$ cat config.mk
export PLATFORM = ihp-sg13g2
export DESIGN_NAME = if_prefetch_queue
export DESIGN_NICKNAME = d
export VERILOG_FILES = /design/src/rtl/if_prefetch_queue_pkg.sv /design/src/rtl/if_prefetch_queue_fifo.sv /design/src/rtl/if_prefetch_queue.sv
export SDC_FILE = /design/constraint.sdc
export NUM_CORES = 1
export LEC_CHECK = 0
export ABC_CLOCK_PERIOD_IN_PS = 1800
export BUFFER_PORTS_ARGS = -buffer_cell sg13g2_buf_2
export CAP_MARGIN = 20
export CORE_MARGIN = 35
export CORE_UTILIZATION = 40
export DETAILED_ROUTE_END_ITERATION = 10
export GPL_TIMING_DRIVEN = 0
export PLACE_DENSITY = 0.55
export REMOVE_ABC_BUFFERS = 1
export SLEW_MARGIN = 30
export SYNTH_ARGS = -nofsm -noshare
export SYNTH_HDL_FRONTEND = slang
export SYNTH_SLANG_ARGS = --single-unit
$ cat constraint.sdc
create_clock -name clk -period 1.8 [get_ports clk]
set_input_delay 0 -clock clk [delete_from_list [all_inputs] [get_ports clk]]
set_output_delay 0 -clock clk [all_outputs]
set_load 0.01 [all_outputs]
$ cat src/rtl/if_prefetch_queue_pkg.sv
// Shared constants and helpers for the instruction-fetch prefetch queue.
// Address and data widths stay as module parameters.
package if_prefetch_queue_pkg;

   localparam int INSTR_BYTES = 4;
   localparam int MAX_ADDR_W  = 64;

   // Clears the byte offset; callers narrow the result to their own ADDR_W.
   function automatic logic [MAX_ADDR_W-1:0] align_addr(input logic [MAX_ADDR_W-1:0] addr);
      return {addr[MAX_ADDR_W-1:2], 2'b00};
   endfunction

endpackage

$ cat src/rtl/if_prefetch_queue_fifo.sv
// First-word-fall-through queue of {instruction, pc+4} entries with a
// synchronous flush. The producer guarantees it never pushes when full.
module fetch_fifo
   import if_prefetch_queue_pkg::*;
#(
   parameter int DEPTH = 4,
   parameter int WIDTH = 64
) (
   input  logic                         clk,
   input  logic                         rst,
   input  logic                         flush,
   input  logic                         push,
   input  logic [WIDTH-1:0]             push_data,
   input  logic                         pop,
   output logic [WIDTH-1:0]             head_data,
   output logic [$clog2(DEPTH+1)-1:0]   count,
   output logic                         empty
);

   localparam int PTR_W = $clog2(DEPTH);
   localparam int CNT_W = $clog2(DEPTH+1);

   logic [WIDTH-1:0] mem_r [DEPTH];
   logic [PTR_W-1:0] wr_ptr_r;
   logic [PTR_W-1:0] rd_ptr_r;
   logic [CNT_W-1:0] count_r;

   // Storage array; data needs no reset because validity lives in count_r.
   always_ff @(posedge clk) begin
      if (push && !flush) begin
         mem_r[wr_ptr_r] <= push_data;
      end
   end

   // Pointer and occupancy bookkeeping; pointers wrap naturally at DEPTH.
   always_ff @(posedge clk or negedge rst) begin
      if (!rst) begin
         wr_ptr_r <= {PTR_W{1'b0}};
         rd_ptr_r <= {PTR_W{1'b0}};
         count_r  <= {CNT_W{1'b0}};
      end else if (flush) begin
         wr_ptr_r <= {PTR_W{1'b0}};
         rd_ptr_r <= {PTR_W{1'b0}};
         count_r  <= {CNT_W{1'b0}};
      end else begin
         if (push) begin
            wr_ptr_r <= wr_ptr_r + {{(PTR_W-1){1'b0}}, 1'b1};
         end
         if (pop) begin
            rd_ptr_r <= rd_ptr_r + {{(PTR_W-1){1'b0}}, 1'b1};
         end
         count_r <= count_r + {{(CNT_W-1){1'b0}}, push} - {{(CNT_W-1){1'b0}}, pop};
      end
   end

   assign head_data = mem_r[rd_ptr_r];
   assign count     = count_r;
   assign empty     = (count_r == {CNT_W{1'b0}});

endmodule

$ cat src/rtl/if_prefetch_queue.sv
// Instruction prefetch: issues sequential fetches against a credit of free
// queue slots, buffers in-order responses and discards stale ones after a branch.
module if_prefetch_queue
   import if_prefetch_queue_pkg::*;
#(
   parameter int ADDR_W = 32,
   parameter int DATA_W = 32,
   parameter int DEPTH  = 4,
   parameter logic [ADDR_W-1:0] RESET_PC = {ADDR_W{1'b0}}
) (
   input  logic              clk,
   input  logic              rst,
   output logic              imem_req_valid,
   input  logic              imem_req_ready,
   output logic [ADDR_W-1:0] imem_req_addr,
   input  logic              imem_resp_valid,
   input  logic [DATA_W-1:0] imem_resp_data,
   input  logic              branch_taken_in,
   input  logic [ADDR_W-1:0] branch_address_in,
   input  logic              freeze_in,
   output logic              out_valid,
   output logic [DATA_W-1:0] instruction_out,
   output logic [ADDR_W-1:0] pc_plus_four_out
);

   localparam int CNT_W = $clog2(DEPTH+1);
   localparam logic [CNT_W:0]    DEPTH_C = (CNT_W+1)'(DEPTH);
   localparam logic [ADDR_W-1:0] STEP_C  = ADDR_W'(INSTR_BYTES);
   localparam logic [CNT_W-1:0]  ONE_C   = {{(CNT_W-1){1'b0}}, 1'b1};

   logic [ADDR_W-1:0] fetch_pc_r;
   logic [ADDR_W-1:0] resp_pc_r;
   logic [CNT_W-1:0]  inflight_r;
   logic [CNT_W-1:0]  drop_cnt_r;
   logic              req_valid_r;

   logic [ADDR_W-1:0] branch_pc_s;
   logic [CNT_W-1:0]  occ_s;
   logic [CNT_W-1:0]  occ_next_s;
   logic [CNT_W-1:0]  inflight_next_s;
   logic [CNT_W:0]    credit_sum_s;
   logic              accept_s;
   logic              push_s;
   logic              pop_s;
   logic              empty_s;
   logic [DATA_W+ADDR_W-1:0] push_data_s;
   logic [DATA_W+ADDR_W-1:0] head_data_s;

   assign branch_pc_s = ADDR_W'(align_addr(MAX_ADDR_W'(branch_address_in)));

   // Handshake, queue control and next-cycle credit computation.
   always_comb begin
      accept_s        = req_valid_r && imem_req_ready;
      pop_s           = !empty_s && !freeze_in && !branch_taken_in;
      push_s          = 1'b0;
      occ_next_s      = {CNT_W{1'b0}};
      inflight_next_s = inflight_r + {{(CNT_W-1){1'b0}}, accept_s}
                        - {{(CNT_W-1){1'b0}}, imem_resp_valid};
      if (imem_resp_valid && !branch_taken_in && (drop_cnt_r == {CNT_W{1'b0}})) begin
         push_s = 1'b1;
      end else begin
         push_s = 1'b0;
      end
      if (branch_taken_in) begin
         occ_next_s = {CNT_W{1'b0}};
      end else begin
         occ_next_s = occ_s + {{(CNT_W-1){1'b0}}, push_s} - {{(CNT_W-1){1'b0}}, pop_s};
      end
      credit_sum_s = {1'b0, occ_next_s} + {1'b0, inflight_next_s};
   end

   // PC, credit and drop bookkeeping. The request valid is registered from the
   // next-cycle credit so it has no combinational path from any input.
   always_ff @(posedge clk or negedge rst) begin
      if (!rst) begin
         fetch_pc_r  <= RESET_PC;
         resp_pc_r   <= RESET_PC;
         inflight_r  <= {CNT_W{1'b0}};
         drop_cnt_r  <= {CNT_W{1'b0}};
         req_valid_r <= 1'b0;
      end else begin
         req_valid_r <= (credit_sum_s < DEPTH_C);
         inflight_r  <= inflight_next_s;
         if (branch_taken_in) begin
            fetch_pc_r <= branch_pc_s;
            resp_pc_r  <= branch_pc_s;
            drop_cnt_r <= inflight_next_s;
         end else begin
            if (accept_s) begin
               fetch_pc_r <= fetch_pc_r + STEP_C;
            end
            if (imem_resp_valid) begin
               if (drop_cnt_r != {CNT_W{1'b0}}) begin
                  drop_cnt_r <= drop_cnt_r - ONE_C;
               end else begin
                  resp_pc_r <= resp_pc_r + STEP_C;
               end
            end
         end
      end
   end

   assign push_data_s = {imem_resp_data, {resp_pc_r[ADDR_W-1:2], 2'b00} + STEP_C};

   fetch_fifo #(
      .DEPTH (DEPTH),
      .WIDTH (DATA_W + ADDR_W)
   ) u_fifo (
      .clk       (clk),
      .rst       (rst),
      .flush     (branch_taken_in),
      .push      (push_s),
      .push_data (push_data_s),
      .pop       (pop_s),
      .head_data (head_data_s),
      .count     (occ_s),
      .empty     (empty_s)
   );

   assign imem_req_valid   = req_valid_r;
   assign imem_req_addr    = {fetch_pc_r[ADDR_W-1:2], 2'b00};
   assign out_valid        = !empty_s;
   assign instruction_out  = head_data_s[ADDR_W +: DATA_W];
   assign pc_plus_four_out = head_data_s[ADDR_W-1:0];

endmodule

# Yosys cells after proc, flatten, opt, wreduce, memory -nomap -nowiden
# Memory sizes are Yosys's and may differ from the RTL's.
# Cells that the tools add are included.
totals:
  register_bits: 78
  ramBits: 256
  out_inout_bits: 98
  memories: 1
mem_list:
  columns: ["memory", "depth", "width", "rd", "rd_clocked_by_memory_dff", "wr", "line_no", "source"]
  rows:
  - ["u_fifo.mem_r", 4, 64, 1, 0, 1, "if_prefetch_queue_fifo.sv:23", "logic [WIDTH-1:0] mem_r [DEPTH];"]
classes:
  n_addsub: 11
  order_cmp: 1
  n_eq_ne: 1
  n_mux: 16
  n_reduce_logical: 19
op_table:
  columns: ["operator", "n"]
  rows:
  - ["2-to-1 mux 32 bit", 5]
  - ["adder 32 x 3 -> 32 bit (second input constant)", 3]
  - ["2-to-1 mux 3 bit", 4]
  - ["nonzero test 2 bit", 5]
  - ["2-to-1 mux 2 bit", 4]
  - ["adder 3 x 1 -> 3 bit", 2]
  - ["logical AND 1 bit", 6]
  - ["logical NOT 3 bit", 2]
  - ["subtractor 3 x 1 -> 3 bit", 2]
  - ["adder 2 x 1 -> 2 bit (second input constant)", 2]
  - ["adder 3 x 3 -> 4 bit", 1]
  - ["less-than comparator 4 x 3 -> 1 bit (second input constant)", 1]
  - ["AND reduction 2 bit", 2]
  - ["logical NOT 1 bit", 3]
  - ["2-to-1 mux 1 bit", 3]
  - ["nonzero test 3 bit", 1]
  - ["subtractor 3 x 1 -> 3 bit (second input constant)", 1]
  - ["inequality test 2 bit (second input constant)", 1]

# Depth between registers and ports, before layout
depth:
  word_depth: 9
  depth_mapped: 10

# Hierarchy
# From an unflattened synthesis, not the netlist that was laid out.
hier_totals:
  hier_cells: 1115
  area_unflattened_um2: 29342.3
modules_own_cells:
  columns: ["module", "instances", "cells_per_inst", "area_each_um2", "seq_area_each_um2"]
  rows:
  - ["fetch_fifo", 1, 664, 21732.8, 12884.1]
  - ["if_prefetch_queue", 1, 451, 7609.5, 3282.2]

# Worst setup path before layout
# No wires, ideal clock.
synth_path:
  kind: "register to register"
  from: "reg resp_pc_r[2]"
  to: "reg resp_pc_r[27]"
  setup_time_ns: 0.122
  arrival_time_ns: 1.362
  required_ns: 1.678
  setup_slack_ns: 0.316
  path_stages_with_launch: 10
  period_less_slack_ns: 1.484
  cell_sequence: "dfrbpq_1 > buf_8 > and3_2 > buf_8 > nand4_1 > buf_4 > nor4_2 > nand3_1 > xnor2_1 > mux2_1"
synth_between:
  elab_chain_len: 4
synth_lines:
  columns: ["item", "line_no", "source"]
  rows:
  - ["start, declared", "if_prefetch_queue.sv:32", "logic [ADDR_W-1:0] resp_pc_r;"]
  - ["start signal, assigned", "if_prefetch_queue.sv:86", "resp_pc_r <= branch_pc_s;"]
  - ["start signal, assigned", "if_prefetch_queue.sv:96", "resp_pc_r <= resp_pc_r + STEP_C;"]
  - ["adder 32 x 3 -> 32 bit", "if_prefetch_queue.sv:96", null]
  - ["2-to-1 mux 32 bit", "if_prefetch_queue.sv:93", "if (drop_cnt_r != {CNT_W{1'b0}}) begin"]
  - ["2-to-1 mux 32 bit", "if_prefetch_queue.sv:92", "if (imem_resp_valid) begin"]
  - ["2-to-1 mux 32 bit", "if_prefetch_queue.sv:84", "if (branch_taken_in) begin"]
# Every way passes these cells. The select of a mux whose other input is x is not followed.
# A chain may end at the register's enable or synchronous reset.

# Worst setup path in the final report
layout_path:
  from: "reg resp_pc_r[2]"
  to: "mem u_fifo.mem_r[1][23]"
layout_between:
  elab_chain_len: 1
layout_lines:
  columns: ["item", "line_no", "source"]
  rows:
  - ["adder 32 x 3 -> 32 bit", "if_prefetch_queue.sv:103", "assign push_data_s = {imem_resp_data, {resp_pc_r[ADDR_W-1:2], 2'b00} + STEP_C};"]
  - ["end, declared", "if_prefetch_queue_fifo.sv:23", null]
# Every way passes these cells.

==> flow_metrics.py <==
metrics = {
    "floorplanning": {
        "core_area_um2": 67490,
        "rows": 68,
        "die_height_um": 333.0,
        "dieArea_um2": 110900,
        "start_util_pct": 40.99,
        "io_pins": 168,
        "taps": 0,
        "die_x_um": 333.0,
    },
    "yosys": {
        "syn_area_um2": 27660,
        "synth_compound_area_share_pct": 4.984,
        "synth.largest_area_cell": "dfrbpq_1",
        "synth_comb_area_leader": "multiplexers",
        "yosys.area_share.simple_pct": 8.533,
        "synth_seq_area_share_pct": 57.02,
        "synth_top_area_share_pct": 57.02,
        "synth_warnings": 1,
        "synth_area_per_cell_um2": 22.90,
        "yosysMostFrequentCell": "dfrbpq_1",
        "ys_types": 34,
        "synthTopCellsByArea": "dfrbpq_1 (57%), mux2_1 (13%), mux4_1 (8.5%), nand2_1 (2.8%), o21ai_1 (2.7%)",
        "synth_cells": 1208,
        "yosys_most_used_dff": "dfrbpq_1",
        "synth_xor_area_share_pct": 4.407,
        "synth.top_cells.by_count": "dfrbpq_1 (322), mux2_1 (200), nand2_1 (105), o21ai_1 (81), buf_1 (64)",
        "synthMuxAreaShare_pct": 21.66,
        "synth-seq-cells": 322,
    },
    "worst_setup_path": {
        "worstPathArrival_ns": 1.89,
        "crit_top_cell": "nand4_1",
        "critPathKind": "register to register",
        "cp_cell_sequence": "and3_2 -> nand4_1 -> buf_4 -> nor3_2 -> buf_8 -> nand4_1 -> xor2_1 -> buf_2 -> o21ai_1",
        "cp-start-kind": "register",
        "slowest_stage": "dfrbpq_1",
        "crit_path_end_kind": "register",
        "timing.rr.start": "resp_pc_r[2]",
        "path_max_fanout": 8,
        "critPathRequiredTime_ns": 1.99,
        "cp-startpoint": "resp_pc_r[2]",
        "max_stage_delay_ns": 0.25,
    },
    "pwr": {
        "seqPwrFrac_pct": 54.7,
        "peakVddDrop_mv": 9.424,
        "p_switching_w": 0.004617,
        "power_frac_comb_pct": 17.2,
        "pwr-share-clk_pct": 28.1,
        "power_w": 0.02318,
        "intPower_w": 0.01856,
        "powerDensity_nw_per_um2": 666.5,
        "cellLeakagePower_nw": 2292,
        "p_sw_share_pct": 19.92,
    },
    "detailed_routing": {
        "via_per_inst": 5.765,
        "num_vias": 10250,
        "ant_nets": 0,
        "wl_per_cell_um": 31.95,
        "dr.pass1.iters": 4,
        "wl_um": 56810,
        "drc": 0,
        "initialDrtViolationCount": 353,
    },
    "placement": {
        "globalplace.congestion": 0.5242,
        "dp.final_hpwl_um": 43310,
        "io_buffer_count": 161,
        "dp_cells": 1638,
    },
    "finish": {
        "fin_cells": 1778,
        "diodes": 0,
        "drive_gt1_share_pct": 15.07,
        "syn_to_final_growth_pct": 25.69,
        "nets": 1842,
        "final_util_pct": 51.52,
    },
    "grt": {
        "antenna_found_initial": 0,
        "grt_pass1_wl_um": 85310,
        "grtUsageTotal_pct": 6.611,
        "grt_pass1_vias": 11400,
        "grt_overflow": 0,
        "grt_max_degree": 9,
    },
    "status": {
        "outcome": "complete, no violations",
    },
    "cts": {
        "cts.clk_slew.worst_paths_ns": 0.03,
        "cts.sinks": 322,
        "htree_levels": 3,
        "clockBufferDepth": 3,
        "cts_root_buf": "buf_8",
        "cts_buffers": 50,
        "cts_tree": "done",
        "clk_latency_ns": 0.33,
    },
    "min_path": {
        "hp-class": "primary input to register",
        "hp-start": "imem_req_ready",
    },
    "timing": {
        "drv_fanout": 0,
        "fin_crit_sh_pct": 94.56,
        "finalMaxSlewViolations": 0,
        "setup_violations": 0,
        "relSlewSlack_pct": 80.08,
        "hold_viol_final": 0,
        "layout_min_cycle_time_ns": 1.702,
        "fmax_ghz": 0.5875,
        "skew_ns": 0.007887,
        "tightest_slew_ns": 0.4996,
    },
    "job": {
        "drv_cap": 0,
    },
}
==> through the flow <==
stage	area (um2)	setup slack [ns]	hold slack [ns]	setup TNS, ns
3_5_place_dp	30960	-0.4790	0.1982	-28.23
3_3_place_gp	30110	-7.900	0.2013	-1274.70
5_1_grt	34770	-0.01197	0.06496	-0.02863
4_1_cts	34600	0.008769	0.05358	0
2_1_floorplan	28650	-3.523	0.05272	-512.89
6_report	34770	0.09791	0.08055	0
==> kinds of logic (layout without fill, tap and decap cells) <==
kind of cell | after synthesis | count (layout)
multiplexers | 262 | 262
XOR/XNOR | 84 | 84
AND/OR/NAND/NOR | 276 | 276
AO/OA/AOI/OAI | 146 | 146
flip-flops | 322 | 322
other | 2 | 252
buffers and inverters | 116 | 436
==> cell usage in the layout, fill, tap and decap left out, drive strengths merged <==
master / instances
a21oi: 51
a22oi: 2
tielo: 4
nand4: 14
nor2: 58
o21ai: 81
nor4: 5
a221oi: 4
or2: 7
mux4: 62
tiehi: 248
and3: 9
and2: 14
mux2: 200
dlygate4sd3: 67
nand2b: 2
xnor2: 46
nor2b: 9
nand3b: 3
and4: 6
buf: 352
dfrbpq: 322
nor3: 14
xor2: 38
nand3: 27
inv: 17
nand2: 107
or4: 1
a21o: 8
==> power groups by stage <==
stage	combinational, W	clock [W]	sequential, W
after floorplan	0.00272	0	0.0126
after global placement	0.00429	0	0.0129
after detailed placement	0.00396	0	0.0128
after CTS	0.00409	0.00659	0.0127
after global routing	0.00443	0.00685	0.0128
final	0.00399	0.00652	0.0127
==> worst max-delay path: cells and delay by family (launching register included) <==
| kind | cells | cell delay, ns |
|---|---|---|
| DFF | 1 | 0.25 |
| buffers and inverters | 3 | 0.40 |
| AOI/OAI and AO/OA | 1 | 0.10 |
| xor gates and xnor gates | 1 | 0.12 |
| and+or+nand+nor | 4 | 0.68 |
==> worst paths after layout <==
kind	slack, ns	endpoint	depth (start not counted)
setup / recovery	0.1	u_fifo.mem_r[1][23]	9
min in group asynchronous	0.14	resp_pc_r[9]	2
max in group asynchronous	1.06	fetch_pc_r[14]	4
hold / removal	0.08	fetch_pc_r[2]	4
hold reg to reg	0.28	u_fifo.mem_r[1][21]	2
setup reg to reg	0.1	u_fifo.mem_r[1][23]	9
==> flip-flops by register name, summed over array words and instances, names as in the netlist <==
register and flops:
imem_req_valid 1, u_fifo.rd_ptr_r 2, u_fifo.count 3, inflight_r 3, u_fifo.mem_r 248, drop_cnt_r 3
resp_pc_r 30, fetch_pc_r 30, u_fifo.wr_ptr_r 2
==> final cells by class <==
type                       instances  area, um2
inverter                          17      92.53
timing repair buffer             361       3658
fill                            3602      32720
clock buffer                      58       2435
sequential                       322      15770
tie                              252       1829
multi-input combinational        768      10980
==> routing by layer <==
metal,global-route usage (%),wire (um),vias up
Metal1,-,-,5473
Metal2,15.11,29390,4704
Metal3,11.61,27020,74
Metal4,0,410,0
Metal5,0,0,-
==> what timing repair did <==
item,in CTS,in global routing
hold endpoints to repair,192,0
pin swaps,7,7
hold buffers,67,0
endpoints found under the setup margin,191,114
setup buffers,5,10
gates resized for setup,22,19
(Power assumes the default switching activity.)
